==> src/rtl/fetch_queue_stage.sv <==
// Instruction-fetch stage: PC register, combinational imem request and an
// FQ_DEPTH-entry fetch queue feeding ID over a valid/ready handshake.
// Redirects from EX/MEM flush the queue and reload the PC.
// Optional macro FETCH_MISALIGN_CHECK_EN: a misaligned redirect raises a sticky
// fetch_fault_o, loads the raw target and blocks all further fetches.
module fetch_queue_stage #(
  parameter int unsigned     XLEN     = 32,
  parameter int unsigned     FQ_DEPTH = 2,
  parameter int unsigned     PC_STEP  = 4,
  parameter logic [XLEN-1:0] RESET_PC = '0
) (
  input  logic                       clk,
  input  logic                       reset,
  input  logic                       redirect_valid_i,
  input  logic [XLEN-1:0]            redirect_pc_i,
  output logic [XLEN-1:0]            imem_addr_o,
  input  logic [XLEN-1:0]            imem_rdata_i,
  input  logic                       id_ready_i,
  output logic                       id_valid_o,
  output logic [XLEN-1:0]            id_inst_o,
  output logic [XLEN-1:0]            id_pc_o,
  output logic [XLEN-1:0]            id_pc_next_o,
  output logic [$clog2(FQ_DEPTH):0]  fq_count_o,
  output logic                       fetch_fault_o
);

  localparam int unsigned     PtrW    = $clog2(FQ_DEPTH);
  localparam int unsigned     CntW    = PtrW + 1;
  localparam logic [XLEN-1:0] Step    = XLEN'(PC_STEP);
  localparam logic [CntW-1:0] FullCnt = CntW'(FQ_DEPTH);
  localparam logic [XLEN-1:0] LowMask = XLEN'(3);

  logic [XLEN-1:0] pc_q, pc_d;
  logic [PtrW-1:0] rd_ptr_q, rd_ptr_d;
  logic [PtrW-1:0] wr_ptr_q, wr_ptr_d;
  logic [CntW-1:0] count_q, count_d;
  logic            fault;

  logic [XLEN-1:0] inst_mem_q   [FQ_DEPTH];
  logic [XLEN-1:0] pc_mem_q     [FQ_DEPTH];
  logic [XLEN-1:0] pc_next_mem_q[FQ_DEPTH];

  logic            valid;
  logic            pop;
  logic            push;
  logic [XLEN-1:0] pc_plus;
  logic [XLEN-1:0] redirect_target;

`ifdef FETCH_MISALIGN_CHECK_EN
  logic fault_q, fault_d;
  logic misaligned;

  // Misaligned targets are kept raw and poison the stage until reset.
  always_comb begin
    misaligned      = (redirect_pc_i & LowMask) != '0;
    redirect_target = misaligned ? redirect_pc_i : (redirect_pc_i & ~LowMask);
    fault_d         = fault_q | (redirect_valid_i & misaligned);
  end

  // Sticky fault flag.
  always_ff @(posedge clk) begin
    if (reset) fault_q <= 1'b0;
    else       fault_q <= fault_d;
  end

  assign fault = fault_q;
`else
  assign redirect_target = redirect_pc_i & ~LowMask;
  assign fault           = 1'b0;
`endif

  // Handshake decode and next-state for PC, pointers and occupancy.
  always_comb begin
    valid    = count_q != '0;
    pop      = valid & id_ready_i;
    push     = ~redirect_valid_i & ~fault & ((count_q < FullCnt) | pop);
    pc_plus  = pc_q + Step;
    pc_d     = pc_q;
    rd_ptr_d = rd_ptr_q;
    wr_ptr_d = wr_ptr_q;
    count_d  = count_q;
    if (redirect_valid_i) begin
      // Flush wins over any pop in the same cycle.
      pc_d     = redirect_target;
      rd_ptr_d = '0;
      wr_ptr_d = '0;
      count_d  = '0;
    end else begin
      if (push) begin
        pc_d     = pc_plus;
        wr_ptr_d = wr_ptr_q + PtrW'(1);
      end
      if (pop) begin
        rd_ptr_d = rd_ptr_q + PtrW'(1);
      end
      count_d = count_q + CntW'(push) - CntW'(pop);
    end
  end

  // Control state register.
  always_ff @(posedge clk) begin
    if (reset) begin
      pc_q     <= RESET_PC;
      rd_ptr_q <= '0;
      wr_ptr_q <= '0;
      count_q  <= '0;
    end else begin
      pc_q     <= pc_d;
      rd_ptr_q <= rd_ptr_d;
      wr_ptr_q <= wr_ptr_d;
      count_q  <= count_d;
    end
  end

  // Queue storage; contents are masked by occupancy so no reset is needed.
  always_ff @(posedge clk) begin
    if (push) begin
      inst_mem_q[wr_ptr_q]    <= imem_rdata_i;
      pc_mem_q[wr_ptr_q]      <= pc_q;
      pc_next_mem_q[wr_ptr_q] <= pc_plus;
    end
  end

  // Head read from registered storage; zeros when empty.
  always_comb begin
    imem_addr_o   = pc_q;
    id_valid_o    = valid;
    id_inst_o     = '0;
    id_pc_o       = '0;
    id_pc_next_o  = '0;
    fq_count_o    = count_q;
    fetch_fault_o = fault;
    if (valid) begin
      id_inst_o    = inst_mem_q[rd_ptr_q];
      id_pc_o      = pc_mem_q[rd_ptr_q];
      id_pc_next_o = pc_next_mem_q[rd_ptr_q];
    end
  end

endmodule

==> config.mk <==
export PLATFORM = asap7
export DESIGN_NAME = fetch_queue_stage
export DESIGN_NICKNAME = d
export VERILOG_FILES = /design/src/rtl/fetch_queue_stage.sv
export SDC_FILE = /design/constraint.sdc
export NUM_CORES = 1
export LEC_CHECK = 0
export BUFFER_PORTS_ARGS = -buffer_cell BUFx2_ASAP7_75t_R
export CAP_MARGIN = 20
export CORE_UTILIZATION = 35
export CORNER = TC
export CTS_CLUSTER_SIZE = 8
export DETAILED_ROUTE_END_ITERATION = 10
export SKIP_CTS_REPAIR_TIMING = 1
export SYNTH_ARGS = -nofsm -noshare
export SYNTH_HDL_FRONTEND = slang
export SYNTH_SLANG_ARGS = --single-unit
==> constraint.sdc <==
# times in ps, capacitances in fF
create_clock -name clk -period 396 [get_ports clk]
set_input_delay 79.2 -clock clk [delete_from_list [all_inputs] [get_ports clk]]
set_output_delay 79.2 -clock clk [all_outputs]
set_load 5 [all_outputs]
## After elaboration in Yosys (flattened, before gate mapping)

Memory sizes are Yosys's and may differ from the RTL's. A register that Yosys moved wholly into a read port is not among the register bits.
Index checks and enable logic that the tools add are counted.

| operators by class | value |
|---|---|
| magnitude comparators | 1 |
| reductions and logical operators | 3 |
| bitwise logic cells | 4 |
| add/sub/neg operators | 5 |
| multiplexer cells | 13 |

Operator list:

| operator | number |
|---|---|
| 32-bit two-way mux | 5 |
| 32-bit by 3-bit adder with 32-bit output (second input constant) | 1 |
| 1-bit two-way mux | 8 |
| 2-bit nonzero test | 2 |
| 1-bit adder (second input constant) | 2 |
| 2-bit by 1-bit adder with 2-bit output | 1 |
| 1-bit bitwise AND | 2 |
| 2-bit < comparator (second input constant) | 1 |
| 2-bit OR reduction | 1 |
| 2-bit by 1-bit subtractor with 2-bit output | 1 |
| 1-bit NOT | 1 |
| 1-bit OR | 1 |

| storage, ports and cells | value |
|---|---|
| logic and storage cells | 34 |
| memories | 3 |
| memory bits (writable) | 192 |
| flip-flop bits (word level) | 36 |
| input bits | 68 |
| output and inout port bits | 132 |

Memory list:

| name | words | width | rd ports | clocked after memory_dff | write ports | RTL line | RTL |
|---|---|---|---|---|---|---|---|
| inst_mem_q | 2 | 32 | 1 | 1 | 1 | 39 | `logic [XLEN-1:0] inst_mem_q [FQ_DEPTH];` |
| pc_mem_q | 2 | 32 | 1 | 1 | 1 | 40 | `logic [XLEN-1:0] pc_mem_q [FQ_DEPTH];` |
| pc_next_mem_q | 2 | 32 | 1 | 1 | 1 | 41 | `logic [XLEN-1:0] pc_next_mem_q[FQ_DEPTH];` |

## Depth between registers and ports, before layout

Gate-level depths: netlist of run 1.

| depth | value |
|---|---|
| depth in word-level cells | 6 |
| mapped depth | 8 |
| depth with buffers taken out | 6 |

## Worst setup path before layout of run 1

OpenSTA, ideal clock, no wires.

| path | value |
|---|---|
| path kind | flip-flop to flip-flop |
| start point | reg pc_q[6] (netlist: imem_addr_o[6]) |
| end point | mem pc_next_mem_q[1][19] |
| cell stages (with the launch flop) | 8 |
| slack | 56.1 ps |
| required time | 378.0 ps |
| buffers on the path | 1 |
| setup time | 18.0 ps |
| period minus slack after synthesis | 339.9 ps |
| data arrival time | 321.9 ps |
| cell sequence | DFFHQNx1 OR5x1 OR4x2 BUFx4f OR3x1 XNOR2x1 NAND2x1 OA21x2 |

| on the way | value |
|---|---|
| longest elaborated chain between the ends | 1 |

Ends and longest elaborated chain:

| what | RTL line | RTL |
|---|---|---|
| start, declared | 33 | `logic [XLEN-1:0] pc_q, pc_d;` |
| start signal, assigned | 108 | `pc_q <= pc_d;` |
| 32-bit by 3-bit adder with 32-bit output | 77 | `pc_plus = pc_q + Step;` |
| end, declared | 41 |  |

Every way passes these cells.

==> results of run 1 <==
[worst min path at each step]
stage,startpoint,to,slack (ps),cells after the start
floorplan,pc_next_mem_q[0][3]$_DFFE_PP_,pc_next_mem_q[0][3]$_DFFE_PP_,53,1
global placement,pc_next_mem_q[0][3]$_DFFE_PP_,pc_next_mem_q[0][3]$_DFFE_PP_,55,1
detailed placement,pc_next_mem_q[0][3]$_DFFE_PP_,pc_next_mem_q[0][3]$_DFFE_PP_,56,1
CTS,reset,imem_addr_o[29]$_SDFFE_PP0P_,-10,2
global route,redirect_pc_i[5],imem_addr_o[5]$_SDFFE_PP0P_,0.02,2
finish,redirect_pc_i[26],imem_addr_o[26]$_SDFFE_PP0P_,10,2
[sequential cells by signal (all words and copies together), names as in the netlist, named ones only]
signal and cells:
rd_ptr_q 1, pc_mem_q 60, inst_mem_q 64, imem_addr_o 30, fq_count_o 2, wr_ptr_q 1
pc_next_mem_q 60
[placed cells by master, fill, tap and decap left out, drive strengths merged]
cell      n
NAND2   165
AOI21     8
AND2     81
AND3      7
NOR2     64
AO21    143
OR5       4
AO221     1
OA211   108
TIELO     7
XNOR2    26
OA21     90
AOI211    2
INV     129
OR2      10
OR3      18
AO32      1
OR4      16
OAI21     9
BUF     329
NOR3      2
DFFHQN  219
[power by group]
group / switching, uW / internal, uW / leakage (uW) / total, uW
combinational: 211 / 233 / 0.128 / 445
sequential: 61.6 / 810 / 0.0501 / 872
clock: 237 / 293 / 0.00828 / 530
[metal layers]
layer | wire length, um | vias to the layer above
M4 | 359 | 129
M2 | 1510 | 6051
M1 | - | 4373
M5 | 152 | 0
M6 | 0 | 0
M3 | 1810 | 600
M7 | 0 | -
[area by class of cell]
class / instances / area, um^2
Tap cell: 152 / 4.43
Sequential cell: 219 / 63.9
Multi-Input combinational cell: 755 / 75.2
Fill cell: 2114 / 238
Inverter: 128 / 5.60
Clock buffer: 46 / 6.39
Tie cell: 7 / 0.306
Clock inverter: 1 / 0.0729
Timing Repair Buffer: 283 / 30.2
[worst max-delay path: cells and delay by family (launching register included)]
kind,cells,cell delay [ps]
AO/OA/AOI/OAI,1,50
buffers and inverters,3,79
flip-flops,1,71
[cell families after synthesis]
family,count (synthesis),synth area share
XOR/XNOR,26,0.0279
AO/OA/AOI/OAI,362,0.245
AND/OR/NAND/NOR,367,0.216
other,1,0.000290
buffers and inverters,230,0.0872
flip-flops,219,0.424
[stage by stage]
stage          setup slack [ps]  TNS (ps)
2_1_floorplan              56.1         0
3_3_place_gp               31.8         0
3_5_place_dp               30.4         0
4_1_cts                   -39.6     -3189
5_1_grt                   -25.0     -1304
6_report                  -11.0      -202
==> key figures, run 1 <==
Outcome
  • Status: complete, but fails checks
  • Failing checks: negative setup slack

Routing
  • Via/cell ratio: 7.01
  • Via Count: 11200
  • DRC viols: 0
  • Routed WL: 3830 um
  • Initial DRC count: 220
  • Per-cell routed wire length: 2.40 um
  • Routed Antenna Nets: 0
  • Detailed Routing Iterations Pass 1: 4

Synthesis
  • #FFs+latches synth: 219
  • Most numerous cell in the Yosys netlist: DFFHQNx1
  • Commonest cells post-synth: 219 x DFFHQNx1, 165 x NAND2x1, 143 x AO21x1
  • Mean Syn Cell Area: 0.125 um^2
  • Post-Syn Area: 151 um^2
  • Post-synth ARST share: 0
  • Synth top area cells: DFFHQNx1 42%, NAND2x1 9.6%, OA211x2 8.4%, AO21x1 8.3%, OA21x2 6.1%
  • Netlist cell types: 26
  • Seq/Total Area, Yosys: 0.424
  • Dominant synthesized flop cell: DFFHQNx1
  • Synth warn: 1
  • Cells after Synth: 1205
  • Share of the synthesized area in the top cell type: 0.424
  • Synth area leader: DFFHQNx1

Global route
  • First-pass GRT wire length: 5340 um
  • Tot GR Track Use: 0.0810
  • Vias in the first global route: 9827
  • Overflow after GRT: 0
  • Global routing usage on M4: 0.0271
  • Gr busiest metal: M2
  • M2 Use GR: 0.183
  • Pin count of the biggest net entering global routing: 83
  • M3 GRT Util: 0.165

Floorplan
  • CORE AREA: 424 um^2
  • Die Ht: 22.8 um
  • Die span in x: 22.8 um
  • Effective utilization at floorplan: 0.355
  • Num ports: 200
  • Rows: 76
  • Die ar.: 518 um^2

Place
  • Placed cell areas: 165 um^2
  • Post-DP HPWL: 2450 um
  • PortBufs: 190
  • Placed cells: 1477
  • Placer Congestion: 0.539

Timing
  • Hold_ws: 9.92 ps
  • Final hold vios: 0
  • Rel. slew slack: 0.391
  • Period utilisation layout: 1.03
  • Tmin final: 407 ps
  • Clk_skew: 7.77 ps
  • Fmax: 2.46 GHz
  • Setup WS post-layout: -11.0 ps
  • RSZ-0062 raised after global routing: yes
  • Number of setup violations in the final report: 52
  • Worst-margin pin slew: 195 ps
  • Slew Limit Fails: 0

Finish
  • Finished Core Util: 0.438
  • Final std cells w/o fill: 1591
  • Synthesis-to-finish area growth: 23.4%
  • Antenna Diode Count: 0
  • Share of post-route cells with drive strength above 1: 0.466
  • Final #Nets: 1493
  • Fin area: 186 um^2

Critical path
  • R2R Setup Slk: 20 ps
  • Critical path required time: 317 ps
  • Crit-path cells: BUFx6f > BUFx16f > OA211x2 > BUFx3
  • Maximum fanout along the worst path: 34
  • R2R Path End: imem_addr_o[31]$_SDFFE_PP0P_
  • Crit path DAT: 328 ps
  • Slowest stage cell, crit path: DFFHQNx3
  • WS Path Type: reg2out
  • CP max stage delay: 71 ps
  • FF-to-FF path depth: 6
  • Critical Path Sink: id_inst_o[13]
  • Worst R2R Start: imem_addr_o[5]$_SDFFE_PP0P_
  • Setup crit end kind: output pin
  • Startpoint types: flip-flop

CTS
  • Clk buf depth: 3
  • Root buffer cell: BUFx4
  • Clock net sink count: 219
  • CTS tree: built
  • Clk pin slew, worst setup/hold paths: 15 ps
  • Clock buffer count from CTS: 31
  • Clock Latency Late Sink: 103 ps
  • # H-tree levels: 1

Pwr
  • Peak supply drop: 0.00315 V
  • Final total power: 1850 uW
  • Static leakage: 0.186 uW
  • Pwr Density: 9920 nW/um^2

Run
  • Max-cap viol count: 0

Min path
  • Worst Hold Class: in2reg
(Power assumes the default switching activity.)
==> run 2: changes to the inputs <==
--- a/config.mk
+++ b/config.mk
@@ -11,6 +11,7 @@
 export CORNER = TC
 export CTS_CLUSTER_SIZE = 8
 export DETAILED_ROUTE_END_ITERATION = 10
+export GPL_ROUTABILITY_DRIVEN = 1
 export SKIP_CTS_REPAIR_TIMING = 1
 export SYNTH_ARGS = -nofsm -noshare
 export SYNTH_HDL_FRONTEND = slang
==> constraint.sdc (replaced) <==
# times in ps, capacitances in fF
create_clock -name clk -period 436 [get_ports clk]
set_input_delay 87.2 -clock clk [delete_from_list [all_inputs] [get_ports clk]]
set_output_delay 87.2 -clock clk [all_outputs]
set_load 5 [all_outputs]
==> run 2 against run 1 <==
Effect of this change: the flow now finishes without violations; register-to-register slack improved by 36 ps; die area did not move; total power fell by 11%; first-iteration DRC count rose by 1.4%; sequential power fell by 9.5%; combinational power fell by 18%; critical endpoint is now id_inst_o[15]; clock skew rose by 2.4 ps; design area fell by 6.0%; setup slack improved by 24 ps; cell count fell by 2.1%.
==> key figures, run 2 (synthesis results as in run 1) <==
Min path
  • Worst hold endpoint: inst_mem_q[0][10]$_DFFE_PP_
  • Hold depth: 2
  • HP Start: imem_rdata_i[10]
  • Worst Hold Class: in2reg

Timing
  • RSZ-0062 raised after global routing: yes
  • Final setup TNS: 0 ps
  • Hold_ws: 8.86 ps
  • Period utilisation layout: 0.970
  • Tmin final: 423 ps
  • Final hold vios: 0
  • Worst-margin pin slew: 199 ps
  • Clk_skew: 10.2 ps
  • Rel. slew slack: 0.377
  • Number of setup violations in the final report: 0
  • Slew Limit Fails: 0
  • Fmax: 2.37 GHz

Finish
  • Filler cell count: 2099
  • Top reg by flops: inst_mem_q
  • Most common cell after layout, fill and taps aside: BUFx2
  • Antenna Diode Count: 0
  • Finished Core Util: 0.412
  • Synthesis-to-finish area growth: 16.0%
  • Largest registers: inst_mem_q: 64 flops, pc_mem_q: 60 flops, pc_next_mem_q: 60 flops
  • Number of flip-flops in the largest register: 64
  • Final #Nets: 1457
  • Final std cells w/o fill: 1557
  • Share of post-route cells with drive strength above 1: 0.440
  • Most frequent cells in the layout: 232 x BUFx2, 217 x DFFHQNx1, 159 x NAND2x1

Run
  • Max-cap viol count: 0

Critical path
  • R2R Path End: imem_addr_o[31]$_SDFFE_PP0P_
  • Startpoint types: flip-flop
  • R2R Setup Slk: 57 ps
  • Setup crit end kind: output pin
  • Maximum fanout along the worst path: 76
  • Critical path required time: 349 ps
  • WS Path Type: reg2out
  • Worst R2R Start: imem_addr_o[3]$_SDFFE_PP0P_
  • Crit path DAT: 336 ps
  • FF-to-FF path depth: 6

CTS
  • # H-tree levels: 1
  • Clock Latency Late Sink: 106 ps
  • Clk pin slew, worst setup/hold paths: 14 ps
  • Clk buf depth: 3
  • Clock buffer count from CTS: 31
  • Root buffer cell: BUFx4
  • Clock net sink count: 219
  • CTS tree: built

Routing
  • Per-cell routed wire length: 2.33 um
  • Routed WL: 3640 um
  • Initial DRC count: 223
  • Routed Antenna Nets: 0
  • Via/cell ratio: 7.05
  • Via Count: 11000
  • Detailed Routing Iterations Pass 1: 3
  • DRC viols: 0

Global route
  • Overflow after GRT: 0
  • First-pass GRT wire length: 5320 um
  • Tot GR Track Use: 0.0809
  • Pin count of the biggest net entering global routing: 109
  • Vias in the first global route: 9815

Floorplan
  • Die ar.: 518 um^2
  • Effective utilization at floorplan: 0.355
  • Die Ht: 22.8 um
  • Rows: 76
  • Num ports: 200
  • Die span in x: 22.8 um
  • CORE AREA: 424 um^2

Place
  • Post-DP HPWL: 2390 um
  • PortBufs: 190
  • Placed cells: 1470
  • Placer Congestion: 0.536

Pwr
  • Static leakage: 0.159 uW
  • Peak supply drop: 0.00263 V
  • Pwr Density: 9410 nW/um^2

Outcome
  • Status: finished clean
run 2: cell count changes in the layout (fill, tap and decap cells not counted), moves of 9 or more:
cell	change
BUFx2	+71
NAND2x2	-19
NAND2x1	+19
BUFx3	-9
BUFx6f	-64
BUFx4f	-21
run 2: routing by layer:
| layer | GRT usage | up-vias | wire [um] |
|---|---|---|---|
| M7 | 0 | - | 0 |
| M4 | 0.0295 | 134 | 375 |
| M6 | 0 | 0 | 0 |
| M3 | 0.163 | 581 | 1730 |
| M1 | - | 4304 | - |
| M5 | 0.0194 | 0 | 126 |
| M2 | 0.183 | 5952 | 1400 |
run 2: power by group:
group	total (uW)	switching, uW	leakage, uW	internal, uW
Sequential	789	53.5	0.0501	736
Combinational	367	184	0.100	183
Clock	489	219	0.00842	269
run 2: how the worst max path moves through the flow:
stage                     cells past startpoint                   startpoint                             end  slack (ps)
after floorplan                               7  imem_addr_o[6]$_SDFFE_PP0P_  pc_next_mem_q[1][19]$_DFFE_PP_          96
after global placement                        6  imem_addr_o[3]$_SDFFE_PP0P_    imem_addr_o[31]$_SDFFE_PP0P_          66
after detailed placement                      6  imem_addr_o[3]$_SDFFE_PP0P_    imem_addr_o[31]$_SDFFE_PP0P_          64
after CTS                                     4     fq_count_o[1]$_SDFF_PP0_                      id_pc_o[2]         -26
after global routing                          4     fq_count_o[0]$_SDFF_PP0_                 id_pc_next_o[6]          -3
final                                         3                    flip-flop                   id_inst_o[15]          13
run 2: critical path, stage by stage (launching register included):
cell      delay [ps]
DFFHQNx3          84
BUFx16f           41
OA211x2           52
BUFx2             29
run 2: stage by stage:
| stage | total power (uW) | instance area [um^2] | setup slack, ps |
|---|---|---|---|
| floorplan | 1100 | 151 | 96.1 |
| global placement | 1160 | 164 | 65.7 |
| detailed placement | 1160 | 164 | 64.3 |
| CTS | 1640 | 171 | -26.0 |
| global route | 1700 | 175 | -2.56 |
| finish | 1640 | 175 | 13.3 |
run 2: final cells by class:
| type | instances | area [um^2] | area share |
|---|---|---|---|
| multi-input combinational | 755 | 74.1 | 0.424 |
| sequential | 219 | 63.9 | 0.365 |
| timing repair buffer | 247 | 19.9 | 0.114 |
| clock buffer | 48 | 6.49 | 0.0371 |
| inverter | 128 | 5.60 | 0.0320 |
| tap | 152 | 4.43 | 0.0254 |
| tie | 7 | 0.306 | 0.00175 |
| clock inverter | 1 | 0.117 | 0.000667 |
==> run 3: changes to the inputs <==
==> constraint.sdc (replaced) <==
# times in ps, capacitances in fF
create_clock -name clk -period 390 [get_ports clk]
set_input_delay 78 -clock clk [delete_from_list [all_inputs] [get_ports clk]]
set_output_delay 78 -clock clk [all_outputs]
set_load 5 [all_outputs]
==> run 3 against run 2 <==
Effect of this change: the run now ends with negative setup slack unresolved; sequential share of layout area fell by 1.6 points; sequential cell count did not move; combinational power rose by 19%; setup slack got worse by 28 ps; critical path type unchanged; largest cell class unchanged.
==> key figures, run 3 (synthesis results as in run 1) <==
Routing
  • Via/cell ratio: 6.99
  • Detailed Routing Iterations Pass 1: 4
  • WL M4: 365 um
  • Per-cell routed wire length: 2.36 um
  • Via Count: 11100
  • DRC viols: 0
  • Routed Antenna Nets: 0
  • Initial DRC count: 169
  • Routed WL: 3740 um
  • M3 routed WL: 1780 um
  • M2 wire length: 1450 um

Floorplan
  • CORE AREA: 424 um^2
  • Die ar.: 518 um^2
  • Die span in x: 22.8 um
  • Effective utilization at floorplan: 0.355
  • Rows: 76
  • Die Ht: 22.8 um
  • Num ports: 200

CTS
  • CTS tree: built
  • Clk pin slew, worst setup/hold paths: 14 ps
  • Clock Latency Late Sink: 103 ps
  • Clock buffer count from CTS: 31
  • Root buffer cell: BUFx4
  • Clk buf depth: 3
  • Clock net sink count: 219
  • # H-tree levels: 1

Critical path
  • Crit path buffers/inverters: 3
  • Worst path top cell family by delay: buffers and inverters
  • Startpoint types: flip-flop
  • Crit path DAT: 327 ps
  • Maximum fanout along the worst path: 51
  • WS Path Type: reg2out
  • Critical path required time: 312 ps
  • Crit-path cells: BUFx12f > BUFx16f > OA211x2 > BUFx3
  • Slowest stage cell, crit path: DFFHQNx3
  • CP max stage delay: 76 ps
  • Setup crit end kind: output pin

Finish
  • Footprint of the multi-input gates: 75.0 um^2
  • Final #Nets: 1487
  • Finished Core Util: 0.430
  • Synthesis-to-finish area growth: 21.2%
  • Antenna Diode Count: 0
  • Reg area: 63.9 um^2
  • Largest registers: inst_mem_q: 64 flops, pc_mem_q: 60 flops, pc_next_mem_q: 60 flops
  • Fin area: 183 um^2
  • Number of flip-flops in the largest register: 64
  • Most frequent cells in the layout: 217 x DFFHQNx1, 173 x BUFx2, 143 x AO21x1
  • Most common cell after layout, fill and taps aside: DFFHQNx1
  • Share of post-route cells with drive strength above 1: 0.463
  • Filler cell count: 2138
  • Top reg by flops: inst_mem_q

Global route
  • Pin count of the biggest net entering global routing: 83
  • Vias in the first global route: 9934
  • Overflow after GRT: 0
  • Tot GR Track Use: 0.0804
  • First-pass GRT wire length: 5320 um

Place
  • Placed cell areas: 165 um^2
  • PortBufs: 190
  • Placer Congestion: 0.542
  • Post-DP HPWL: 2420 um

Timing
  • Fmax: 2.47 GHz
  • Period utilisation layout: 1.04
  • Setup WS post-layout: -14.7 ps
  • Final hold vios: 0
  • Clk_skew: 8.44 ps
  • Final setup TNS: -437 ps
  • Worst-margin pin slew: 240 ps
  • RSZ-0062 raised after global routing: yes
  • Slew Limit Fails: 0
  • Number of setup violations in the final report: 71
  • Tmin final: 405 ps
  • Hold_ws: 8.80 ps
  • Rel. slew slack: 0.251

Outcome
  • Failing checks: negative setup slack
  • Status: complete, but fails checks

Pwr
  • Pwr Density: 10200 nW/um^2
  • Static leakage: 0.177 uW
  • Peak supply drop: 0.00347 V

Run
  • Max-cap viol count: 0

Min path
  • Worst Hold Class: in2reg
==> run 3: final timing paths <==
path	startpoint	end	slack, ps	depth (start not counted)
setup / recovery	flip-flop	id_inst_o[13]	-15	4
hold / removal	redirect_pc_i[5]	imem_addr_o[5]$_SDFFE_PP0P_	9	2
setup reg to reg	imem_addr_o[5]$_SDFFE_PP0P_	imem_addr_o[31]$_SDFFE_PP0P_	23	6
hold reg to reg	pc_next_mem_q[0][3]$_DFFE_PP_	pc_next_mem_q[0][3]$_DFFE_PP_	55	1
==> run 3: area by class of cell <==
type                       instances  share of cell area
multi-input combinational        755               0.411
sequential                       219               0.350
timing repair buffer             277               0.147
clock buffer                      47              0.0351
inverter                         128              0.0307
tap                              152              0.0243
tie                                7             0.00168
clock inverter                     1            0.000399
==> run 3: worst reg2reg max path: stages, from the launching register on <==
cell and delay (ps):
DFFHQNx1 62, OR5x1 71, OR4x2 76, OR3x1 47, OR4x1 46, XNOR2x1 23, OA211x2 31
==> run 3: power breakdown <==
part	total (uW)	switching (uW)	internal (uW)
clock network	538	240	298
registers	884	61.3	823
logic	437	211	226
total	1860	513	1350
==> run 3: stage by stage <==
stage | worst slack, ps | std cells | power (uW)
final | -14.7 | 1586 | 1860
after global routing | -26.5 | 1586 | 1920
after CTS | -35.9 | 1524 | 1830
after detailed placement | 31.3 | 1476 | 1300
after global placement | 32.2 | 1476 | 1300
after floorplan | 50.1 | 1211 | 1230
==> run 3: metal layers <==
metal  global-route usage  share of wire  vias to the layer above
M7                      0              0                        -
M6                      0              0                        0
M5                 0.0186          0.040                        0
M4                 0.0301          0.098                      145
M3                  0.163           0.48                      559
M2                  0.180           0.39                     6023
M1                      -              -                     4361
